--- config.mk ---
export PLATFORM = ihp-sg13g2
export DESIGN_NAME = vc_arbiter
export DESIGN_NICKNAME = d
export VERILOG_FILES = /design/src/rtl/vc_arbiter_pkg.sv /design/src/rtl/vc_arbiter_sat_counter.sv /design/src/rtl/vc_arbiter.sv
export SDC_FILE = /design/constraint.sdc
export NUM_CORES = 1
export LEC_CHECK = 0
export ABC_AREA = 0
export BUFFER_PORTS_ARGS = -buffer_cell sg13g2_buf_2
export CORE_AREA = 24 24 87 90
export CTS_CLUSTER_DIAMETER = 40
export DETAILED_ROUTE_END_ITERATION = 8
export DIE_AREA = 0 0 111 114
export PLACE_DENSITY_LB_ADDON = 0.05
export SYNTH_ARGS = -nofsm -noshare
export SYNTH_HDL_FRONTEND = slang
export SYNTH_SLANG_ARGS = --single-unit
--- constraint.sdc ---
create_clock -name clk -period 1.4 [get_ports clk]
set_input_delay 0 -clock clk [delete_from_list [all_inputs] [get_ports clk]]
set_output_delay 0 -clock clk [all_outputs]
set_load 0.02 [all_outputs]
--- src/rtl/vc_arbiter_pkg.sv ---
// vc_arbiter_pkg: shared defaults and FSM state encoding for the VC arbiter
package vc_arbiter_pkg;
  localparam int DATA_W_DEF        = 6;
  localparam int DEST_BIT_DEF      = 4;
  localparam int MAX_VC0_BURST_DEF = 4;
  typedef enum logic {ST_IDLE = 1'b0, ST_ACTIVE = 1'b1} state_e;
endpackage

--- src/rtl/vc_arbiter_sat_counter.sv ---
// sat_counter: counter with clear priority over increment, saturating at MAX
module sat_counter #(
  parameter int MAX = 4,
  parameter int W   = 3
) (
  input  logic         clk,
  input  logic         reset,
  input  logic         inc_i,
  input  logic         clr_i,
  output logic [W-1:0] cnt_o
);
  logic [W-1:0] cnt_q, cnt_d;
  always_comb cnt_d = clr_i ? '0 : (inc_i && cnt_q != W'(MAX)) ? cnt_q + 1'b1 : cnt_q;
  always_ff @(posedge clk) cnt_q <= reset ? '0 : cnt_d;
  assign cnt_o = cnt_q;
endmodule

--- src/rtl/vc_arbiter.sv ---
// vc_arbiter: moves VC0/VC1 head words to D0/D1 with VC0 priority and a VC0 burst limit
module vc_arbiter import vc_arbiter_pkg::*; #(
  parameter int DATA_W        = DATA_W_DEF,
  parameter int DEST_BIT      = DEST_BIT_DEF,
  parameter int MAX_VC0_BURST = MAX_VC0_BURST_DEF
) (
  input  logic              clk,
  input  logic              reset,
  input  logic              enable,
  input  logic              vc0_empty,
  input  logic [DATA_W-1:0] vc0_data,
  input  logic              vc1_empty,
  input  logic [DATA_W-1:0] vc1_data,
  input  logic              d0_pause,
  input  logic              d1_pause,
  output logic              pop_vc0,
  output logic              pop_vc1,
  output logic              push_d0,
  output logic              push_d1,
  output logic [DATA_W-1:0] data_out,
  output logic              idle_out
);
  localparam int CW = $clog2(MAX_VC0_BURST) + 1;
  logic              act, elig0, elig1, grant0, grant1, any;
  logic [CW-1:0]     burst_cnt;
  logic [DATA_W-1:0] word, data_q;
  logic              push_d0_q, push_d1_q, idle_q;
  state_e            state_q, state_d;
  assign act    = enable & ~reset;
  assign elig0  = act & ~vc0_empty & ~(vc0_data[DEST_BIT] ? d1_pause : d0_pause);
  assign elig1  = act & ~vc1_empty & ~(vc1_data[DEST_BIT] ? d1_pause : d0_pause);
  assign grant0 = elig0 & (~elig1 | (burst_cnt < CW'(MAX_VC0_BURST)));
  assign grant1 = elig1 & ~grant0;
  assign any    = grant0 | grant1;
  assign word   = grant0 ? vc0_data : vc1_data;
  // counter is frozen while disabled so a re-enable resumes the same burst
  sat_counter #(.MAX(MAX_VC0_BURST), .W(CW)) u_burst (
    .clk   (clk),
    .reset (reset),
    .inc_i (grant0 & elig1),
    .clr_i (enable & (grant1 | ~elig1)),
    .cnt_o (burst_cnt)
  );
  always_comb state_d = any ? ST_ACTIVE : (push_d0_q | push_d1_q) ? state_q : ST_IDLE;
  always_ff @(posedge clk) begin
    if (reset) begin
      push_d0_q <= 1'b0;
      push_d1_q <= 1'b0;
      data_q    <= '0;
      state_q   <= ST_IDLE;
      idle_q    <= 1'b1;
    end else begin
      push_d0_q <= any & ~word[DEST_BIT];
      push_d1_q <= any & word[DEST_BIT];
      if (any) data_q <= word;
      state_q   <= state_d;
      idle_q    <= state_d == ST_IDLE;
    end
  end
  assign pop_vc0  = grant0;
  assign pop_vc1  = grant1;
  assign push_d0  = push_d0_q;
  assign push_d1  = push_d1_q;
  assign data_out = data_q;
  assign idle_out = idle_q;
endmodule

Yosys cells after proc, flatten, opt, wreduce, memory -nomap -nowiden:

Cells that the tools add are included.

* register bits after elaboration: 13
* latch bits: 0
* memory bits (writable): 0
* ROM bits: 0
* input port bits: 19
* logic and storage cells: 40
* memories kept: 0

* add/sub/neg operators: 1
* multipliers: 0
* divide/modulo/power cells: 0
* order comparisons: 1
* equality and inequality tests: 1
* shift-type cells: 0
* mux-type cells: 5
* bitwise operators: 24
* reductions and logical operators: 2

Operators with widths (number)
* $and A1 B1 Y1: 11
* $not A1 Y1: 9
* $mux W6: 1
* $mux W1: 4
* $or A1 B1 Y1: 4
* $add A3 B1 Y3 const B: 1
* $lt A3 B3 Y1 const B: 1
* $ne A3 B3 Y1 const B: 1
* $reduce_or A2 Y1: 1
* $logic_and A1 B1 Y1: 1

Depth between registers and ports, before layout:

Gate-level depths: netlist of run 1.

* depth in word-level cells: 12
* gate-level depth with buffers: 6
* mapped depth without buffers: 4

Modules after synthesis:

From an unflattened synthesis of run 1, not the netlist that was laid out.

* cell total of the unflattened synthesis: 85
* area, all modules: 1393.4 um^2

By module, submodules not included
* vc_arbiter: instances 1, cells an instance 70, area an instance 1123.1 um^2
* sat_counter: instances 1, cells an instance 15, area an instance 270.3 um^2

Worst setup path after synthesis of run 1:

Ideal clock, no wire load.

* path type: reg-to-output
* start: register u_burst.cnt_q[2], in the netlist u_burst.cnt_o[2]
* end: output port pop_vc1
* arrival: 0.861 ns
* data required time: 1.400 ns
* setup slack: 0.539 ns
* stages on the path, launching flop included: 5
* path buffers: 0
* cells stage by stage: dfrbpq_1 inv_1 nor4_2 nor2_1 nor2_1

* word-level cells in the longest chain between the ends: 5

Ends and longest elaborated chain
* start, declared: line vc_arbiter_sat_counter.sv:12 `logic [W-1:0] cnt_q, cnt_d;`
* start signal, assigned: line vc_arbiter_sat_counter.sv:14 `always_ff @(posedge clk) cnt_q <= reset ? '0 : cnt_d;`
* $lt A3 B3 Y1: line vc_arbiter.sv:32 `assign grant0 = elig0 & (~elig1 | (burst_cnt < CW'(MAX_VC0_BURST)));`
* $or A1 B1 Y1: line vc_arbiter.sv:32
* $and A1 B1 Y1: line vc_arbiter.sv:32
* net pop_vc0: line vc_arbiter.sv:16 `output logic pop_vc0,`
* $not A1 Y1: line vc_arbiter.sv:33 `assign grant1 = elig1 & ~grant0;`
* $and A1 B1 Y1: line vc_arbiter.sv:33
* end, declared: line vc_arbiter.sv:17 `output logic pop_vc1,`

The timed path passes the listed nets, and every way through them passes these cells.

Worst setup path in the final report of run 1:

* start: register u_burst.cnt_q[2], in the netlist u_burst.cnt_o[2]
* end: output port pop_vc1

* word-level cells in the longest chain between the ends: 5

Ends and longest elaborated chain (line)
* $lt A3 B3 Y1: vc_arbiter.sv:32
* $or A1 B1 Y1: vc_arbiter.sv:32
* $and A1 B1 Y1: vc_arbiter.sv:32
* $not A1 Y1: vc_arbiter.sv:33
* $and A1 B1 Y1: vc_arbiter.sv:33

No other way between the ends.

==> flow_metrics.py, run 1 <==
metrics = {
    "run_status": {
        "status": "completed",
    },
    "pwr": {
        "ir_worst_vdd_uv": 1160,
        "power_density_mw_per_mm2": 422,
        "power.total_mw": 0.758,
        "p_leak_nw": 131,
    },
    "timing": {
        "rsz0062_at_grt": "no",
        "setup_tns_ps": 0,
        "slew_violations": 0,
        "min_period_over_period": 0.770,
        "skew_ps": 2.92,
        "setup_viol": 0,
        "tightest_slew_ps": 359,
        "drv_fanout": 0,
        "hold_viol_final": 0,
        "relSlewSlack": 0.857,
        "fmax_mhz": 927,
        "period_needed_ps": 1080,
    },
    "drt": {
        "wl_per_cell_um": 23.6,
        "first_iter_violations": 43,
        "metal2Wirelength_um": 1530,
        "vias_per_cell": 5.33,
        "drt_pre_antenna_iters": 4,
        "drc": 0,
        "ant_nets": 0,
        "routed_wl_um": 3160,
        "route.metal4.wl_um": 6,
        "vias": 714,
        "wl_metal3_um": 1620,
    },
    "synthesis": {
        "synth_xor_area_frac": 0,
        "synth_cell_types": 25,
        "syn_area_mm2": 0.00139,
        "yosysSeqAreaShare": 0.458,
        "yosys_warnings": 1,
        "muxShareOfSynthArea": 0.0261,
        "synth-simple-area-share": 0.253,
        "synth_cells": 87,
        "synth_compound_area_frac": 0.169,
        "avgSynthCellArea_um2": 16.0,
        "synth_comb_area_leader": "simple AND/OR/NAND/NOR gates",
        "ys_ff_latch": 13,
    },
    "critical_path": {
        "cp.required_ps": 1400,
        "cp-endpoint": "pop_vc1",
        "r2r_start": "u_burst.cnt_o[2]$_SDFFE_PP0P_",
        "r2r_end": "data_out[4]$_SDFFE_PP0P_",
        "cp.arrival_ps": 1080,
        "worstSetupPathType": "flip-flop to primary output",
        "crit_path_max_fanout": 7,
        "worst_r2r_path_depth": 4,
        "ff2ff_setup_slack_ps": 380,
        "cp-end-kind": "primary output",
        "startpoint": "u_burst.cnt_o[2]$_SDFFE_PP0P_",
        "start_kind": "flip-flop",
    },
    "cts": {
        "cts_resized": 0,
        "clkTransAtPathRegs_ps": 70,
        "cts_root_buffer": "buf_2",
        "clk_path_buf_depth": 2,
        "cts_sinks": 13,
        "cts_setup_buffers": 0,
        "htreeDepth": 1,
        "cts_buffers": 3,
        "cts_tree": "done",
        "clkLatencyLatePin_ps": 170,
    },
    "layout": {
        "drive_gt1_frac": 0.261,
        "nets": 154,
        "area_growth_pct": 29.2,
        "diodes": 0,
        "num-fill-cells": 250,
    },
    "global_routing": {
        "antenna_found_initial": 0,
        "grt_max_degree": 9,
        "overflow": 0,
        "grt.total_usage": 0.0356,
        "grt_pass1_vias": 782,
        "grt_pass1_wl_um": 4880,
    },
    "floorplanning": {
        "die_w_um": 111,
        "initial_core_util": 0.365,
        "coreArea_mm2": 0.00380,
        "dieArea_mm2": 0.0127,
        "io_pins": 30,
        "die_h_um": 114,
        "row_count": 16,
        "tapCellCount": 0,
    },
    "placed_design": {
        "place_congestion": 0.500,
        "dp_hpwl_um": 2580,
        "port_buffers": 29,
    },
    "run": {
        "cap_violations": 0,
    },
    "min_path": {
        "hold_path_class": "input port to flip-flop",
    },
}
## layer usage
| metal | vias to the layer above | global-route usage | share of wire |
|---|---|---|---|
| Metal5 | - | 0 | 0 |
| Metal4 | 0 | 0 | 0.0019 |
| Metal3 | 2 | 0.0642 | 0.51 |
| Metal2 | 310 | 0.0798 | 0.48 |
| Metal1 | 402 | - | - |
## state kept, by name, summed over array words and instances, names as in the netlist
signal and count:
push_d1 1, push_d0 1, idle_out 1, u_burst.cnt_o 3, state_q 1, data_out 6
## Yosys cell counts, drive strengths merged
cell     n  area (µm²)
a21oi    3        27.2
a221oi   1        14.5
a22oi   12         130
and2     4        36.3
buf      7        78.0
dfrbpq  13         637
inv      8        43.5
mux2     2        36.3
nand2    2        14.5
nand2b   9        87.1
nand3    1        9.07
nand3b   1        12.7
nand4    1        10.9
nor2     2        14.5
nor2b    1        9.07
nor3     1        9.07
nor4     8         109
o21ai    7        63.5
or3      2        25.4
or4      1        14.5
tiehi    1        7.26
## power by group
group          total [mW]  switching (mW)  internal, mW
Clock               0.118          0.0723        0.0452
Combinational       0.112          0.0586        0.0530
Sequential          0.529         0.00626         0.523
## worst min path at each step
| stage | slack, ps | end | from | cells after the start |
|---|---|---|---|---|
| CTS | 6 | data_out[0]$_SDFFE_PP0P_ | vc1_data[0] | 3 |
| detailed placement | 180 | data_out[3]$_SDFFE_PP0P_ | vc1_data[3] | 3 |
| floorplan | 110 | data_out[0]$_SDFFE_PP0P_ | vc1_data[0] | 2 |
| global route | 10 | data_out[0]$_SDFFE_PP0P_ | vc1_data[0] | 3 |
| global placement | 180 | data_out[2]$_SDFFE_PP0P_ | vc1_data[2] | 3 |
| finish | 10 | data_out[0]$_SDFFE_PP0P_ | vc1_data[0] | 3 |
## what timing repair did
item	in CTS	in global routing
endpoints found under the hold margin	4	0
hold buffers	4	0
setup endpoints to repair	0	0
## cell families after synthesis
kind of cell           Yosys count
other                            1
AND/OR/NAND/NOR                 33
AO/OA/AOI/OAI                   23
buffers and inverters           15
flip-flops                      13
multiplexers                     2
## cells in the final DEF, fill, tap and decap left out, drive strengths merged, types with 2 or more instances in the layout
cell type / netlist / final
buf: 7 / 37
dfrbpq: 13 / 13
tiehi: 1 / 13
a22oi: 12 / 12
inv: 8 / 9
nand2b: 9 / 9
nor4: 8 / 8
o21ai: 7 / 7
and2: 4 / 4
dlygate4sd3: 0 / 4
a21oi: 3 / 3
mux2: 2 / 2
or3: 2 / 2
nor2: 2 / 2
nand2: 2 / 2
## stage by stage
| step | setup WS [ps] | utilization | instances | hold WS, ps | area, µm² |
|---|---|---|---|---|---|
| 5_1_grt | 191 | 0.472 | 134 | 13.0 | 1800 |
| 4_1_cts | 312 | 0.472 | 134 | 6.17 | 1800 |
| 3_5_place_dp | 313 | 0.447 | 126 | 182 | 1700 |
| 2_1_floorplan | 539 | - | 99 | 110 | 1480 |
| 6_report | 322 | 0.472 | 134 | 13.9 | 1800 |
| 3_3_place_gp | 337 | 0.447 | 126 | 179 | 1700 |
## critical path, cell delays in order (launching register included)
cell      delay, ps
dfrbpq_1        220
inv_1            60
nor4_2          340
nor2_1          110
nor2_1           70
buf_2           110
## cell type report
cell class	count	area, µm²	area share
timing repair buffer	38	365	0.203
tie	13	94.3	0.0525
clock buffer	3	27.2	0.0152
sequential	13	637	0.355
multi-input combinational	58	624	0.347
clock inverter	1	5.44	0.00303
inverter	8	43.5	0.0242
Note: power is estimated with default switching activity, not from simulation.
==> run 2, diff against run 1 <==
Clock period 1.4 ns to 1.01 ns, I/O delays scaled along.
==> run 2 against run 1 <==
Effect of this change:
- sequential share of layout area shrank 1.7 points
- sequential power grew 38%
- global-route usage grew 0.099 points
- non-clock buffer count grew 12
- largest cell class unchanged
- clock skew shrank 2.8 ps
- critical path depth grew 1
- count of clock-buffer cells in the layout is the same
==> flow_metrics.py, run 2 (synthesized netlist as in run 1, its figures left out) <==
metrics = {
    "run_status": {
        "status": "completed",
    },
    "critical_path": {
        "crit_chain": "inv_1, nor4_2, buf_1, nor2_1, nor2_1, buf_2",
        "start_kind": "flip-flop",
        "crit_path_max_fanout": 3,
        "cp.required_ps": 1010,
        "cp-end-kind": "primary output",
        "critPathTopFamily": "simple AND/OR/NAND/NOR gates",
        "cp.arrival_ps": 950,
        "crit_top_cell": "nor2_1",
        "cp.buffers_inverters": 3,
        "worstSetupPathType": "flip-flop to primary output",
        "crit_slowest_cell": "dfrbpq_2",
        "slowest_delay_ps": 200,
    },
    "timing": {
        "tightest_slew_ps": 243,
        "slew_violations": 0,
        "setup_tns_ps": 0,
        "skew_ps": 0.0792,
        "hold_viol_final": 0,
        "setup_viol": 0,
        "period_needed_ps": 951,
        "fmax_mhz": 1050,
        "relSlewSlack": 0.903,
        "drv_fanout": 0,
        "min_period_over_period": 0.942,
    },
    "pwr": {
        "ir_worst_vdd_uv": 2000,
        "power_density_mw_per_mm2": 564,
        "p_leak_nw": 124,
        "power.total_mw": 1.07,
    },
    "layout": {
        "drive_gt1_frac": 0.247,
        "diodes": 0,
        "nets": 166,
        "area_growth_pct": 36.3,
        "largest_reg_flops": 6,
        "final_common_cell": "buf_2",
        "final_cell_count_no_fill": 146,
        "design_area_mm2": 0.00189,
        "final_cell_mix": "buf_2 (32), buf_1 (16), tiehi (13)",
    },
    "floorplanning": {
        "dieArea_mm2": 0.0127,
        "die_h_um": 114,
        "die_w_um": 111,
        "initial_core_util": 0.365,
        "io_pins": 30,
        "coreArea_mm2": 0.00380,
        "tapCellCount": 0,
        "row_count": 16,
    },
    "min_path": {
        "hold_path_class": "input port to flip-flop",
    },
    "placed_design": {
        "dp_hpwl_um": 2770,
        "place_area_mm2": 0.00175,
        "port_buffers": 29,
        "dp.cells": 133,
        "place_congestion": 0.498,
    },
    "drt": {
        "drc": 0,
        "ant_nets": 0,
        "drt_pre_antenna_iters": 4,
        "routed_wl_um": 3300,
        "vias": 767,
        "vias_per_cell": 5.25,
        "first_iter_violations": 42,
        "wl_per_cell_um": 22.6,
    },
    "global_routing": {
        "grtUsagemetal4": 0,
        "use_metal2": 0.0818,
        "grt_pass1_wl_um": 5000,
        "grt_busiest_layer": "Metal2",
        "metal3_usage": 0.0662,
        "grt_pass1_vias": 831,
        "grt_max_degree": 9,
        "grt.total_usage": 0.0366,
        "overflow": 0,
        "antenna_found_initial": 0,
    },
    "cts": {
        "htreeDepth": 1,
        "cts_root_buffer": "buf_2",
        "cts_tree": "done",
        "cts_sinks": 13,
        "clkLatencyLatePin_ps": 180,
        "clk_path_buf_depth": 2,
        "clkTransAtPathRegs_ps": 80,
        "cts_buffers": 3,
    },
    "run": {
        "cap_violations": 0,
    },
}
## run 2: worst register-to-register path, delay by kind of cell (launching register included)
kind / cells / stage delay (ps)
flip-flops: 1 / 200
AND/OR/NAND/NOR: 1 / 190
AO/OA/AOI/OAI: 2 / 160
buffers and inverters: 3 / 270
## run 2: layout make-up
type	instances	area, µm²
Fill cell	251	1910
Sequential cell	13	639
Multi-Input combinational cell	58	624
Timing Repair Buffer	50	461
Tie cell	13	94.3
Inverter	8	43.5
Clock buffer	3	27.2
Clock inverter	1	5.44
## run 2: path summary, 6_finish.rpt
check                             endpoint                           from  slack, ps  depth (start not counted)
min reg2reg       data_out[5]$_SDFFE_PP0P_       data_out[5]$_SDFFE_PP0P_        320                          2
min          u_burst.cnt_o[0]$_SDFFE_PP0P_                         enable         50                          3
max                                pop_vc1  u_burst.cnt_o[2]$_SDFFE_PP0P_         60                          6
max reg2reg       data_out[2]$_SDFFE_PP0P_  u_burst.cnt_o[2]$_SDFFE_PP0P_         80                          6
## run 2: stage by stage
| step | setup slack, ps | hold slack, ps | utilization |
|---|---|---|---|
| 2_1_floorplan | 149 | 110 | - |
| 4_1_cts | 38.3 | 2.67 | 0.490 |
| 3_3_place_gp | 75.0 | 180 | 0.460 |
| 3_5_place_dp | 73.5 | 181 | 0.460 |
| 5_1_grt | -8.87 | 54.3 | 0.498 |
| 6_report | 58.5 | 51.4 | 0.498 |
## run 2: metal layers
metal	share of wire	vias up	wire, µm
Metal5	0	-	0
Metal4	0.0070	0	23
Metal3	0.50	2	1650
Metal2	0.49	337	1630
Metal1	-	428	-
## run 2: timing repair
| action | in CTS | in global routing |
|---|---|---|
| gates cloned | 0 | 0 |
| setup buffers | 2 | 2 |
| hold endpoints to repair | 4 | 1 |
| setup endpoints to repair | 1 | 4 |
| pin swaps | 1 | 1 |
| gates resized for setup | 0 | 1 |
| hold buffers | 4 | 1 |
## run 2: power by group
| part | total (mW) | internal (mW) | switching (mW) |
|---|---|---|---|
| logic | 0.160 | 0.0779 | 0.0826 |
| registers | 0.732 | 0.723 | 0.00849 |
| clock network | 0.177 | 0.0630 | 0.114 |
==> run 3, diff against run 2 <==
Settings changed: ABC_AREA 0 to 1, CTS_CLUSTER_DIAMETER 40 to 30, MAX_ROUTING_LAYER from default to Metal4.
==> run 3 against run 2 <==
Effect of this change:
- hold slack worse by 13 ps
- total power shrank 5.4%
- synthesized area fell by 3.8%
- critical endpoint unchanged
- clock power is 6% lower
==> flow_metrics.py, run 3 <==
metrics = {
    "run_status": {
        "status": "completed",
    },
    "critical_path": {
        "crit_slowest_cell": "dfrbpq_1",
        "worstSetupPathType": "flip-flop to primary output",
        "cp.arrival_ps": 880,
        "cp.required_ps": 1010,
        "ff2ff_setup_slack_ps": 180,
        "crit_chain": "nand3_1, nand2_2, inv_1, nor2_1, buf_2",
        "cp.buffers_inverters": 2,
        "r2r_end": "data_out[5]$_SDFFE_PP0P_",
        "r2r_start": "u_burst.cnt_o[2]$_SDFFE_PP0P_",
        "start_kind": "flip-flop",
        "cp-end-kind": "primary output",
        "critPathTopFamily": "simple AND/OR/NAND/NOR gates",
        "slowest_delay_ps": 230,
        "crit_path_max_fanout": 7,
        "worst_r2r_path_depth": 5,
    },
    "floorplanning": {
        "die_w_um": 111,
        "initial_core_util": 0.352,
        "coreArea_mm2": 0.00380,
        "dieArea_mm2": 0.0127,
        "tapCellCount": 0,
        "die_h_um": 114,
        "row_count": 16,
        "io_pins": 30,
    },
    "layout": {
        "fin_util": 0.458,
        "nets": 169,
        "drive_gt1_frac": 0.282,
        "final_common_cell": "buf_2",
        "final_cell_mix": "buf_2 (32), nand2_1 (24), inv_1 (21)",
        "largest_reg_flops": 6,
        "design_area_mm2": 0.00174,
        "final_cell_count_no_fill": 149,
        "diodes": 0,
        "num-fill-cells": 258,
        "area_growth_pct": 30.1,
    },
    "synthesis": {
        "synth_top_area_cell": "dfrbpq_1",
        "yosys_warnings": 1,
        "yosysSeqAreaShare": 0.476,
        "synth_cells": 101,
        "yosysTopAreaCellShare": 0.476,
        "ys_ff_latch": 13,
        "synth_ff_type": "dfrbpq_1",
        "synth_cell_types": 20,
        "synth_most_common_cell": "nand2_1",
        "yosys-top-cells-area": "dfrbpq_1 (48%), nand2_1 (13%), nand3_1 (9.5%)",
        "avgSynthCellArea_um2": 13.2,
        "yosys-top-cells-count": "nand2_1 (24), inv_1 (20), nand3_1 (14)",
        "syn_area_mm2": 0.00134,
    },
    "timing": {
        "drv_fanout": 0,
        "relSlewSlack": 0.905,
        "hold_viol_final": 0,
        "tightest_slew_ps": 237,
        "setup_viol": 0,
        "setup_tns_ps": 0,
        "worst_slack_ps": 126,
        "period_needed_ps": 884,
        "slew_violations": 0,
        "skew_ps": 2.21,
        "min_period_over_period": 0.875,
        "fmax_mhz": 1130,
    },
    "pwr": {
        "intPower_mw": 0.832,
        "power_frac_comb": 0.120,
        "swShare": 0.177,
        "clockPowerShare": 0.164,
        "pwr-share-seq": 0.716,
        "power_density_mw_per_mm2": 581,
        "ir_worst_vdd_uv": 6470,
        "p_switching_mw": 0.180,
        "p_leak_nw": 131,
    },
    "global_routing": {
        "grt_pass1_vias": 713,
        "grt.total_usage": 0.0440,
        "grt_pass1_wl_um": 4250,
        "grt_max_degree": 8,
        "antenna_found_initial": 0,
        "overflow": 0,
    },
    "min_path": {
        "hold_path_depth": 2,
        "worstHoldStart": "reset",
        "min_delay_worst_endpoint": "state_q$_SDFF_PP0_",
        "hold_path_class": "input port to flip-flop",
    },
    "cts": {
        "htreeDepth": 1,
        "cts_tree": "done",
        "cts_root_buffer": "buf_2",
        "cts_buffers": 3,
        "clk_path_buf_depth": 2,
        "cts_resized": 0,
        "clkTransAtPathRegs_ps": 80,
        "clkLatencyLatePin_ps": 170,
        "cts_sinks": 13,
    },
    "placed_design": {
        "place_congestion": 0.635,
        "pre_cts_slack_ps": 138,
        "dp_hpwl_um": 2390,
        "place_area_mm2": 0.00170,
        "dp.cells": 144,
        "port_buffers": 29,
    },
    "drt": {
        "wl_per_cell_um": 18.8,
        "first_iter_violations": 27,
        "vias": 648,
        "drt_pre_antenna_iters": 4,
        "routed_wl_um": 2810,
        "drc": 0,
        "vias_per_cell": 4.35,
        "ant_nets": 0,
    },
    "run": {
        "cap_violations": 0,
    },
}
run 3: changes by cell type after synthesis, sizes merged, moves of 7 or more:
cell | before | now
nand2 | 2 | 27
nand3 | 1 | 14
inv | 8 | 23
nand2b | 9 | 2
nor4 | 8 | 0
nor2 | 2 | 10
a22oi | 12 | 0
run 3: cell type report:
class	instances	area (µm²)	area share
clock buffer	3	27.2	0.0156
clock inverter	1	5.44	0.00313
inverter	23	134	0.0772
multi-input combinational	63	550	0.316
sequential	13	637	0.366
tie	13	94.3	0.0542
timing repair buffer	33	292	0.168
run 3: timing repair:
item	CTS	global route
endpoints found under the setup margin	0	1
hold buffers	0	0
setup buffers	0	1
run 3: worst max-delay path by stage:
stage	start	endpoint	slack (ps)	depth (start not counted)
floorplan	vc0_empty	u_burst.cnt_o[0]$_SDFFE_PP0P_	300	7
CTS	u_burst.cnt_o[2]$_SDFFE_PP0P_	pop_vc1	90	5
detailed placement	reset	u_burst.cnt_o[2]$_SDFFE_PP0P_	140	8
global route	u_burst.cnt_o[2]$_SDFFE_PP0P_	pop_vc1	-1	5
finish	u_burst.cnt_o[2]$_SDFFE_PP0P_	pop_vc1	130	5
global placement	reset	u_burst.cnt_o[2]$_SDFFE_PP0P_	150	8
run 3: per-stage QoR:
stage               hold WS [ps]  power (mW)
floorplan                   97.6       0.802
global placement             226       0.861
detailed placement           226       0.862
CTS                         32.9        1.02
global route                38.9        1.05
finish                      38.0        1.01
run 3: power groups by stage:
stage	logic [mW]	clock network [mW]	registers [mW]
after floorplan	0.0502	0	0.752
after global placement	0.121	0	0.740
after detailed placement	0.122	0	0.740
after CTS	0.122	0.175	0.724
after global routing	0.136	0.189	0.725
final	0.121	0.166	0.724
run 3: worst register-to-register path, delay by kind of cell (launching register included):
| family | cells | stage delay, ps |
|---|---|---|
| buffers and inverters | 1 | 160 |
| flip-flops | 1 | 230 |
| AND/OR/NAND/NOR | 4 | 330 |
run 3: logic make-up (layout without fill, tap and decap cells):
family                 after synthesis  after routing  synth area share
AND/OR/NAND/NOR                     57             57             0.362
buffers and inverters               24             60             0.107
flip-flops                          13             13             0.476
AO/OA/AOI/OAI                        4              4            0.0271
XOR/XNOR                             2              2            0.0217
other                                1             13           0.00543
run 3: per-layer routing:
| metal | GRT usage | share of wire | wire length, µm | vias up |
|---|---|---|---|---|
| Metal5 | - | 0 | 0 | - |
| Metal4 | 0 | 0.0064 | 18 | 0 |
| Metal3 | 0.0529 | 0.45 | 1260 | 4 |
| Metal2 | 0.0760 | 0.55 | 1530 | 250 |
| Metal1 | - | - | - | 394 |
